$ cat src/rtl/pulse_gen_arbiter.sv
`default_nettype none
// ============================================================================
// Module  : pulse_gen_arbiter
// Brief   : Round-robin sharing of one pulseGen between NUM_REQ requesters.
// Revision: 1.0 - initial release
// ============================================================================
module pulse_gen_arbiter #(
    parameter int NUM_REQ = 4,
    parameter int COUNT_W = 32,
    parameter int TIMEOUT = 1024
) (
    input  logic                       clk,
    input  logic                       reset,
    input  logic [NUM_REQ-1:0]         req,
    input  logic [NUM_REQ*COUNT_W-1:0] req_count,
    input  logic [NUM_REQ-1:0]         req_release,
    output logic [NUM_REQ-1:0]         grant,
    output logic [NUM_REQ-1:0]         done,
    output logic [NUM_REQ-1:0]         err,
    output logic                       busy,
    output logic                       pg_start,
    output logic [COUNT_W-1:0]         pg_pulse_count,
    output logic                       pg_wait_on_me,
    input  logic                       pg_pulse
);

    localparam int SEL_W = (NUM_REQ > 1) ? $clog2(NUM_REQ) : 1;
    localparam int TMO_W = $clog2(TIMEOUT) + 1;
    localparam logic [SEL_W-1:0] C_LAST_INIT = SEL_W'(NUM_REQ - 1);
    localparam logic [TMO_W-1:0] C_TMO_LAST  = TMO_W'(TIMEOUT - 1);

    typedef enum logic [2:0] {
        S_IDLE      = 3'd0,
        S_START     = 3'd1,
        S_WAIT_HIGH = 3'd2,
        S_HOLD      = 3'd3,
        S_DONE      = 3'd4,
        S_RECOVER   = 3'd5
    } state_t;

    state_t               r_state;
    logic [SEL_W-1:0]     r_sel;
    logic [SEL_W-1:0]     r_last_grant;
    logic [TMO_W-1:0]     r_tmo_cnt;
    logic [NUM_REQ-1:0]   r_grant;
    logic [NUM_REQ-1:0]   r_done;
    logic [NUM_REQ-1:0]   r_err;
    logic                 r_busy;
    logic                 r_pg_start;
    logic [COUNT_W-1:0]   r_pg_pulse_count;

    logic                 w_found;
    logic [SEL_W-1:0]     w_winner;
    logic [NUM_REQ-1:0]   w_winner_oh;
    logic [COUNT_W-1:0]   w_winner_count;

    // Second loop (candidates above last_grant) overrides the wrapped pass;
    // descending order leaves the lowest index of each pass as the result.
    always_comb begin
        w_found  = 1'b0;
        w_winner = '0;
        for (int c = NUM_REQ - 1; c >= 0; c--) begin
            if (req[c] && (SEL_W'(c) <= r_last_grant)) begin
                w_found  = 1'b1;
                w_winner = SEL_W'(c);
            end
        end
        for (int c = NUM_REQ - 1; c >= 0; c--) begin
            if (req[c] && (SEL_W'(c) > r_last_grant)) begin
                w_found  = 1'b1;
                w_winner = SEL_W'(c);
            end
        end
    end

    always_comb begin
        w_winner_count = '0;
        w_winner_oh    = '0;
        for (int c = 0; c < NUM_REQ; c++) begin
            if (SEL_W'(c) == w_winner) begin
                w_winner_count = req_count[c*COUNT_W +: COUNT_W];
                w_winner_oh[c] = 1'b1;
            end
        end
    end

    always_ff @(posedge clk) begin
        if (reset) begin
            r_state          <= S_IDLE;
            r_sel            <= '0;
            r_last_grant     <= C_LAST_INIT;
            r_tmo_cnt        <= '0;
            r_grant          <= '0;
            r_done           <= '0;
            r_err            <= '0;
            r_busy           <= 1'b0;
            r_pg_start       <= 1'b0;
            r_pg_pulse_count <= '0;
        end else begin
            r_done     <= '0;
            r_err      <= '0;
            r_pg_start <= 1'b0;
            case (r_state)
                S_IDLE: begin
                    if (w_found) begin
                        r_sel            <= w_winner;
                        r_pg_pulse_count <= w_winner_count;
                        r_grant          <= w_winner_oh;
                        r_busy           <= 1'b1;
                        if (w_winner_count == '0) begin
                            r_state <= S_DONE;
                            r_done  <= w_winner_oh;
                        end else begin
                            r_state    <= S_START;
                            r_pg_start <= 1'b1;
                            r_tmo_cnt  <= '0;
                        end
                    end
                end
                S_START: begin
                    // The START cycle counts toward the timeout window.
                    r_state   <= S_WAIT_HIGH;
                    r_tmo_cnt <= r_tmo_cnt + 1'b1;
                end
                S_WAIT_HIGH: begin
                    if (pg_pulse) begin
                        r_state <= S_HOLD;
                    end else if (r_tmo_cnt == C_TMO_LAST) begin
                        r_state      <= S_RECOVER;
                        r_err        <= r_grant;
                        r_grant      <= '0;
                        r_last_grant <= r_sel;
                    end else begin
                        r_tmo_cnt <= r_tmo_cnt + 1'b1;
                    end
                end
                S_HOLD: begin
                    if (!pg_pulse) begin
                        r_state <= S_DONE;
                        r_done  <= r_grant;
                    end
                end
                S_DONE: begin
                    r_state      <= S_IDLE;
                    r_grant      <= '0;
                    r_busy       <= 1'b0;
                    r_last_grant <= r_sel;
                end
                S_RECOVER: begin
                    if (!pg_pulse) begin
                        r_state <= S_IDLE;
                        r_busy  <= 1'b0;
                    end
                end
                default: begin
                    r_state <= S_IDLE;
                    r_grant <= '0;
                    r_busy  <= 1'b0;
                end
            endcase
        end
    end

    // A late pulse after timeout is forced to end by holding waitOnMe high.
    always_comb begin
        pg_wait_on_me = 1'b0;
        case (r_state)
            S_HOLD:    pg_wait_on_me = req_release[r_sel];
            S_RECOVER: pg_wait_on_me = 1'b1;
            default:   pg_wait_on_me = 1'b0;
        endcase
    end

    assign grant          = r_grant;
    assign done           = r_done;
    assign err            = r_err;
    assign busy           = r_busy;
    assign pg_start       = r_pg_start;
    assign pg_pulse_count = r_pg_pulse_count;

endmodule
`default_nettype wire

$ cat config.mk
export PLATFORM = ihp-sg13g2
export DESIGN_NAME = pulse_gen_arbiter
export DESIGN_NICKNAME = d
export VERILOG_FILES = /design/src/rtl/pulse_gen_arbiter.sv
export SDC_FILE = /design/constraint.sdc
export NUM_CORES = 1
export LEC_CHECK = 0
export ABC_CLOCK_PERIOD_IN_PS = 3800
export BUFFER_PORTS_ARGS = -buffer_cell sg13g2_buf_1
export CAP_MARGIN = 10
export CELL_PAD_IN_SITES_DETAIL_PLACEMENT = 1
export CELL_PAD_IN_SITES_GLOBAL_PLACEMENT = 1
export CORE_ASPECT_RATIO = 1.5
export CORE_MARGIN = 20
export CORE_UTILIZATION = 27
export CTS_CLUSTER_DIAMETER = 200
export DETAILED_ROUTE_END_ITERATION = 12
export GPL_TIMING_DRIVEN = 0
export HOLD_SLACK_MARGIN = 0.08
export PLACE_DENSITY = 0.63
export SETUP_SLACK_MARGIN = 0.2
export SYNTH_ARGS = -nofsm -noshare
export SYNTH_HDL_FRONTEND = slang
export SYNTH_SLANG_ARGS = --single-unit
$ cat constraint.sdc
create_clock -name clk -period 3.8 [get_ports clk]
set_input_delay 0.19 -clock clk [delete_from_list [all_inputs] [get_ports clk]]
set_output_delay 0.19 -clock clk [all_outputs]
set_load 0.1 [all_outputs]
# After elaboration in Yosys (flattened, before gate mapping)
# Cells that the tools add are included.
dict set report op_classes {
  addsub 1
  n_lt_le_gt_ge 7
  eq_ne 17
  mux 52
  n_bitwise 6
  reduce_logical 21
}
# operator count
set ops {}
lappend ops {{$mux W32} 4}
lappend ops {{$mux W11} 4}
lappend ops {{$pmux W11 S3} 1}
lappend ops {{$logic_not A32 Y1} 1}
lappend ops {{$mux W4} 6}
lappend ops {{$mux W2} 9}
lappend ops {{$mux W3} 6}
lappend ops {{$mux W1} 15}
lappend ops {{$pmux W3 S5} 1}
lappend ops {{$ne A2 B2 Y1 const B} 7}
lappend ops {{$pmux W4 S3} 1}
lappend ops {{$add A11 B1 Y11 const B} 1}
lappend ops {{$eq A11 B10 Y1 const B} 1}
lappend ops {{$reduce_or A3 Y1} 3}
lappend ops {{$pmux W4 S2} 1}
lappend ops {{$reduce_and A4 Y1} 2}
lappend ops {{$eq A3 B2 Y1 const B} 2}
lappend ops {{$eq A3 B3 Y1 const B} 2}
lappend ops {{$logic_and A1 B1 Y1} 6}
lappend ops {{$not A1 Y1} 6}
lappend ops {{$reduce_and A3 Y1} 2}
lappend ops {{$reduce_and A5 Y1} 1}
lappend ops {{$eq A2 B2 Y1 const A} 2}
lappend ops {{$gt A2 B2 Y1 const A} 2}
lappend ops {{other kinds (17)} 18}
dict set report totals {
  regBits 64
  output_inout_bits 47
}

# Logic depth before layout (Yosys ltp)
# Gate-level depths: netlist (run 1).
dict set report logic_depth {
  ltp_word 18
  depth_mapped 11
}

# Least setup slack after synthesis (run 1)
# Ideal clock, no wire load.
dict set report synth_path {
  path_kind {input port to flip-flop}
  startpoint {input req[3]}
  endpoint {register r_tmo_cnt[0]}
  setup_ps 138
  arrival_ps 1546
  required_ps 3662
  slack_ps 2116
  path_stages 10
  path_cell_list {nor2b_2 > o21ai_1 > and3_2 > buf_16 > mux4_1 > nor4_2 > nand4_1 > a21o_1 > buf_4 > a221oi_1}
}
dict set report synth_via {
  elab_chain_cells 16
}
# element line
set synth_rtl {}
lappend synth_rtl {{from (decl)} 14} ;# input logic [NUM_REQ-1:0] req,
lappend synth_rtl {{$logic_and A1 B1 Y1} 63} ;# if (req[c] && (SEL_W'(c) <= r_last_grant)) begin
lappend synth_rtl {{$mux W2 (4 in series)} 63}
lappend synth_rtl {{$mux W2 (3 in series)} 69} ;# if (req[c] && (SEL_W'(c) > r_last_grant)) begin
lappend synth_rtl {{$logic_not A2 Y1} 80} ;# if (SEL_W'(c) == w_winner) begin
lappend synth_rtl {{$mux W32 (4 in series)} 80}
lappend synth_rtl {{$logic_not A32 Y1} 110} ;# if (w_winner_count == '0) begin
lappend synth_rtl {{$ne A2 B2 Y1 (no source line)} n/a}
lappend synth_rtl {{$reduce_and A5 Y1 (no source line) *} n/a}
lappend synth_rtl {{to (signal assigned)} 123} ;# r_tmo_cnt <= r_tmo_cnt + 1'b1;
lappend synth_rtl {{to (signal assigned)} 134} ;# r_tmo_cnt <= r_tmo_cnt + 1'b1;
lappend synth_rtl {{to (decl)} 44} ;# logic [TMO_W-1:0] r_tmo_cnt;
# Every way passes the cells marked *; elsewhere a longest branch is shown, timed or not.
# A chain may end at the register's enable or synchronous reset.

# Worst setup path in the final report (run 1)
dict set report layout_path {
  startpoint {register r_last_grant[0]}
  endpoint {register r_tmo_cnt[2]}
}
dict set report layout_via {
  elab_chain_cells 17
}
# element line
set layout_rtl {}
lappend layout_rtl {{from (decl)} 43} ;# logic [SEL_W-1:0] r_last_grant;
lappend layout_rtl {{from (signal assigned)} 132} ;# r_last_grant <= r_sel;
lappend layout_rtl {{from (signal assigned)} 147} ;# r_last_grant <= r_sel;
lappend layout_rtl {{$le A2 B2 Y1} 63}
lappend layout_rtl {{$logic_and A1 B1 Y1} 63}
lappend layout_rtl {{$mux W2 (4 in series)} 63}
lappend layout_rtl {{$mux W2 (3 in series)} 69}
lappend layout_rtl {{$logic_not A2 Y1} 80}
lappend layout_rtl {{$mux W32 (4 in series)} 80}
lappend layout_rtl {{$logic_not A32 Y1} 110}
lappend layout_rtl {{$ne A2 B2 Y1 (no source line)} n/a}
lappend layout_rtl {{$reduce_and A5 Y1 (no source line) *} n/a}
# Marks and branches as above.

==> flow_summary.yaml, run 1 <==
route:
  wl_metal2_um: 14100
  viasPerCell: 6.06
  metal4WireLength_um: 920
  final_antenna_net_count: 0
  wire_per_inst_um: 36.1
  drt-total-wl_um: 25900
  firstDrtPassIters: 4
  drtIter0Drc: 219
  dr_wl_metal3_um: 10800
  dr_total_vias: 4347
  drc: 0
clock_tree:
  insertion_delay_ns: 0.30
  hold_buffers: 0
  cts_max_path_buffers: 2
  cts_tree: "done"
  cts_buffers: 17
  cts_sinks: 64
  clkTransAtPathRegs_ns: 0.03
  cts_resized: 0
  ctsHtreeMaxLevel: 4
  cts_root_buffer: "buf_8"
  cts_setup_buffers: 0
worst_setup_path:
  crit_path_end_kind: "flop"
  crit_type: "flop to flop"
  cp.required_ns: 3.95
  critPathArrivalTime_ns: 3.29
  start_kind: "flop"
  crit_fanout: 8
power_and_ir_drop:
  netSwitchingPower_uw: 832
  power_density_nw_per_um2: 268
  switching_share: 0.305
  pwr-share-seq: 0.389
  power_frac_comb: 0.292
  ir_drop_v: 0.00339
  p_int_mw: 1.89
  p_leak_nw: 1040
  p_clk_frac: 0.320
final_layout:
  fill_cells: 1997
  synthToLayoutAreaGrowth_pct: 36.2
  nets: 858
  num_antenna_cells: 0
  drive_above_1_share: 0.0418
floorplanning:
  tap_cells: 0
  die_w_um: 176
  start_util: 0.276
  die_h_um: 244
  die_area_sq_um: 42900
  core-area_sq_um: 27100
  fp-row-count: 53
  ioPinCount: 186
sta:
  maxSlewHeadroom: 0.752
  drv_slew: 0
  setup_tns_ns: 0
  fin_crit_sh: 0.826
  min_period_ns: 3.14
  hold_viol: 0
  worst_slew_pin_slew_ns: 0.622
  fin_skew_ns: 0.00822
  setup_viol: 0
  hold_ws_ns: 0.213
  drv_fanout: 1
  grt_setup_unrepaired: "false"
  maxClockFrequency_mhz: 319
global_route:
  grt_max_degree: 17
  track_usage: 0.0820
  antenna_found_initial: 0
  grt_pass1_vias: 4745
  gr-total-overflow: 0
  grt_pass1_wl_um: 37300
logic_synthesis:
  synthXorXnorAreaFrac: 0
  synth_comb_area_leader: "simple AND/OR/NAND/NOR gates"
  ys_warn_count: 1
  avgSynthCellArea_sq_um: 17.4
  synth-seq-cells: 64
  synth_compound_area_frac: 0.123
  synthSimpleGateAreaFrac: 0.225
  synth_cell_types: 33
  ys_seq_area_frac: 0.419
  synth_ff_type: "dfrbpq_1"
  syn-cell-area_sq_um: 7480
  muxShareOfSynthArea: 0.178
  syn_inst: 430
placement:
  place.gp.congestion: 0.682
  io_buffer_count: 184
  dp_hpwl_um: 22500
run:
  drv_cap: 0
run_status:
  outcome: "complete, but fails checks"
  violations: "fanout limit"
min_path:
  hp-class: "primary input to flop"
## worst paths after layout
kind	from	endpoint	slack, ns	depth (start not counted)
max reg2reg	r_last_grant[0]	r_tmo_cnt[2]	0.66	14
min reg2reg	grant[3]	err[3]	0.30	1
max	r_last_grant[0]	r_tmo_cnt[2]	0.66	14
min	reset	r_tmo_cnt[1]	0.21	3
## registers in the layout, summed over array words and instances (netlist names)
register	flops
pg_pulse_count	32
r_tmo_cnt	11
done	4
err	4
grant	4
r_state	3
r_last_grant	2
r_sel	2
busy	1
pg_start	1
## routing by layer
| metal | track usage | up-vias | part of all wire |
|---|---|---|---|
| Metal3 | 0.119 | 101 | 0.42 |
| Metal5 | 0 | - | 0 |
| Metal2 | 0.217 | 2074 | 0.55 |
| Metal4 | 0.00427 | 0 | 0.036 |
| Metal1 | - | 2172 | - |
## area by class of cell
cell class / instances / area [sq um] / area share
multi-input combinational: 320 / 3930 / 0.386
tie: 64 / 464 / 0.0456
buffer: 32 / 336 / 0.0329
timing repair buffer: 207 / 1500 / 0.147
inverter: 13 / 70.8 / 0.00694
sequential: 64 / 3140 / 0.308
clock buffer: 17 / 749 / 0.0735
## cells in the mapped netlist, types with 4 or more instances
cell type	number	area (sq um)
nand2_1	87	631
dfrbpq_1	64	3140
a21oi_1	51	463
mux4_1	35	1330
buf_1	26	189
nor2_1	22	160
o21ai_1	19	172
nor4_1	16	174
inv_1	13	70.8
nand3_1	12	109
a221oi_1	11	160
nor2b_1	10	90.7
nand2b_1	9	81.6
and2_1	8	72.6
nor3_1	7	63.5
or2_1	7	63.5
a21o_1	6	76.2
or4_1	4	58.1
## power by group through the flow
stage	registers (mW)	logic (mW)	clock network, mW
finish	1.06	0.796	0.872
global placement	1.06	0.763	0
global route	1.07	0.854	0.919
detailed placement	1.07	0.801	0
CTS	1.06	0.803	0.888
floorplan	1.30	0.329	0
## layout by cell type (no fill, tap or decap), drive strengths merged
cell | synthesis | layout
a21oi | 52 | 52
and3 | 1 | 1
a22oi | 3 | 3
a221oi | 11 | 11
a21o | 6 | 6
nor4 | 19 | 19
tiehi | 1 | 64
or3 | 1 | 1
nor2b | 11 | 11
dfrbpq | 64 | 64
and4 | 1 | 1
or2 | 7 | 7
nand3b | 1 | 1
or4 | 4 | 4
nand2b | 10 | 10
nand3 | 12 | 12
mux4 | 35 | 35
nand4 | 3 | 3
nand2 | 87 | 87
and2 | 8 | 8
nor2 | 22 | 22
buf | 32 | 256
o21ai | 19 | 19
nor3 | 7 | 7
inv | 13 | 13
## worst max-delay path: stages, from the launching register on
cell      delay [ns]
dfrbpq_1        0.20
nand2b_2        0.11
a21o_1          0.11
and3_2          0.17
buf_16          0.09
buf_1           0.36
buf_16          0.18
buf_1           0.32
mux4_1          0.25
nor4_2          0.22
nand4_1         0.35
a21o_1          0.21
buf_4           0.09
buf_1           0.15
a221oi_1        0.17
## logic make-up (layout without fill, tap and decap cells)
group,Yosys count,after routing
AND/OR/NAND/NOR,194,194
other,1,64
multiplexers,35,35
buffers and inverters,45,269
flip-flops,64,64
AO/OA/AOI/OAI,91,91
## per-stage QoR
stage | utilization | std cells | worst slack (ns) | instance area (sq um) | total power, mW
after floorplan | - | 493 | 2.12 | 7940 | 1.63
after global placement | 0.342 | 677 | 1.59 | 9280 | 1.83
after CTS | 0.376 | 717 | 0.624 | 10200 | 2.75
final | 0.376 | 717 | 0.661 | 10200 | 2.73
after detailed placement | 0.348 | 700 | 0.510 | 9440 | 1.87
after global routing | 0.376 | 717 | 0.408 | 10200 | 2.84
Power figures use the tool's default switching activity.
==> run 2, diff against run 1 <==
--- a/config.mk
+++ b/config.mk
@@ -5,7 +5,7 @@
 export SDC_FILE = /design/constraint.sdc
 export NUM_CORES = 1
 export LEC_CHECK = 0
-export ABC_CLOCK_PERIOD_IN_PS = 3800
+export ABC_CLOCK_PERIOD_IN_PS = 3200
 export BUFFER_PORTS_ARGS = -buffer_cell sg13g2_buf_1
 export CAP_MARGIN = 10
 export CELL_PAD_IN_SITES_DETAIL_PLACEMENT = 1
==> constraint.sdc (replaced) <==
create_clock -name clk -period 3.2 [get_ports clk]
set_input_delay 0.16 -clock clk [delete_from_list [all_inputs] [get_ports clk]]
set_output_delay 0.16 -clock clk [all_outputs]
set_load 0.1 [all_outputs]
==> run 2 against run 1 <==
Net effect:
- the flow still finishes with violations (fanout limit)
- critical path depth up 1
- clock skew down 0.00084 ns
- register-to-register slack worse by 0.24 ns
- final cell count up 0.28%
- total power up 19%
- via count up 0.18%
- hold slack worse by 0.029 ns
- largest power group unchanged
==> flow_summary.yaml, run 2 (synthesized netlist as in run 1, its figures left out) <==
worst_setup_path:
  ff2ff_setup_slack_ns: 0.42
  start_kind: "flop"
  reg2reg_from: "r_last_grant[0]"
  r2r_end: "r_tmo_cnt[2]"
  crit_path_end_kind: "flop"
  crit_fanout: 8
  critPathLaunch: "r_last_grant[0]"
  reg2reg_depth: 15
  cp.required_ns: 3.35
  crit_type: "flop to flop"
  crit_end: "r_tmo_cnt[2]"
  critPathArrivalTime_ns: 2.93
sta:
  drv_slew: 0
  fin_crit_sh: 0.869
  hold_ws_ns: 0.184
  maxSlewHeadroom: 0.751
  grt_setup_unrepaired: "false"
  setup_viol: 0
  setup_tns_ns: 0
  maxClockFrequency_mhz: 360
  hold_viol: 0
  min_period_ns: 2.78
  fin_skew_ns: 0.00738
  drv_fanout: 1
  worst_slew_pin_slew_ns: 0.625
  setup_slack_ns: 0.419
final_layout:
  final_common_cell: "buf_1"
  drive_above_1_share: 0.0445
  layoutNonFillerInstCount: 719
  final_cell_mix: "buf_1, nand2_1, dfrbpq_1, tiehi, a21oi_1"
  largest_reg_flops: 32
  num_antenna_cells: 0
  nets: 860
  synthToLayoutAreaGrowth_pct: 36.5
placement:
  io_buffer_count: 184
  dp_hpwl_um: 22500
  post-place-ws_ns: -0.0602
  dpl.cell_count: 700
  place.gp.congestion: 0.682
route:
  dr_total_vias: 4355
  viasPerCell: 6.06
  firstDrtPassIters: 4
  drt-total-wl_um: 25900
  wire_per_inst_um: 36.0
  final_antenna_net_count: 0
  drtIter0Drc: 235
  drc: 0
floorplanning:
  core-area_sq_um: 27100
  tap_cells: 0
  die_h_um: 244
  start_util: 0.276
  die_w_um: 176
  die_area_sq_um: 42900
  ioPinCount: 186
  fp-row-count: 53
clock_tree:
  cts_max_path_buffers: 2
  cts_root_buffer: "buf_8"
  cts_sinks: 64
  cts_buffers: 17
  clkTransAtPathRegs_ns: 0.03
  hold_buffers: 0
  ctsHtreeMaxLevel: 4
  insertion_delay_ns: 0.30
  cts_tree: "done"
global_route:
  grt_pass1_vias: 4745
  antenna_found_initial: 0
  grt_max_degree: 17
  grt_pass1_wl_um: 37300
  gr-total-overflow: 0
  track_usage: 0.0820
run:
  drv_cap: 0
power_and_ir_drop:
  p_int_mw: 2.25
  switching_share: 0.305
  netSwitchingPower_uw: 989
  power_frac_comb: 0.292
  p_leak_nw: 1040
  power_density_nw_per_um2: 317
  pwr-share-seq: 0.388
  p_clk_frac: 0.320
  ir_drop_v: 0.00387
run_status:
  violations: "fanout limit"
  outcome: "complete, but fails checks"
min_path:
  hp-start: "reset"
  hp-class: "primary input to flop"
[run 2: changes by cell type in the layout (fill, tap and decap cells not counted)]
cell / before / now
buf_2: 2 / 3
buf_4: 1 / 2
[run 2: critical path, cell delays in order (launching register included)]
cell      delay [ns]
dfrbpq_1        0.20
nand2b_2        0.11
a21o_1          0.11
and3_2          0.17
buf_16          0.09
buf_2           0.22
buf_16          0.14
buf_1           0.31
mux4_1          0.25
nor4_2          0.22
nand4_1         0.14
buf_4           0.12
a21o_1          0.13
buf_4           0.09
buf_1           0.16
a221oi_1        0.17
[run 2: final cells by class]
class,count,area [sq um]
clock buffer,17,749
tie,64,464
multi-input combinational,320,3930
buffer,32,336
inverter,13,70.8
timing repair buffer,209,1530
sequential,64,3140
fill,1994,16900
[run 2: per-stage QoR]
step                 util  power (mW)  cell area (sq um)
detailed placement  0.348        2.22               9440
global route        0.377        3.37              10200
CTS                 0.376        3.27              10200
finish              0.377        3.24              10200
floorplan               -        1.94               7940
global placement    0.342        2.17               9280
[run 2: worst min-delay path by stage]
stage                               to  slack (ns)  depth (start not counted)
global route              r_tmo_cnt[1]        0.18                          3
floorplan                 r_tmo_cnt[3]        0.29                          2
CTS                       r_tmo_cnt[1]        0.17                          3
finish                    r_tmo_cnt[1]        0.18                          3
detailed placement  pg_pulse_count[13]        0.29                          2
global placement     pg_pulse_count[9]        0.29                          2
[run 2: per-layer routing]
metal	routed length [um]	track usage
Metal2	14300	0.217
Metal3	10800	0.119
Metal4	709	0.00427
Metal5	0	0
[run 2: repair_timing]
item	in CTS	in global routing
endpoints found under the hold margin	0	0
gates resized for setup	1	0
setup buffers	0	2
pin swaps	0	1
setup endpoints to repair	8	8
[run 2: power by group through the flow]
stage / clock [mW] / sequential, mW / combinational, mW
5_1_grt: 1.09 / 1.27 / 1.01
3_5_place_dp: 0 / 1.27 / 0.951
4_1_cts: 1.05 / 1.26 / 0.954
2_1_floorplan: 0 / 1.55 / 0.390
6_report: 1.03 / 1.26 / 0.946
3_3_place_gp: 0 / 1.26 / 0.906
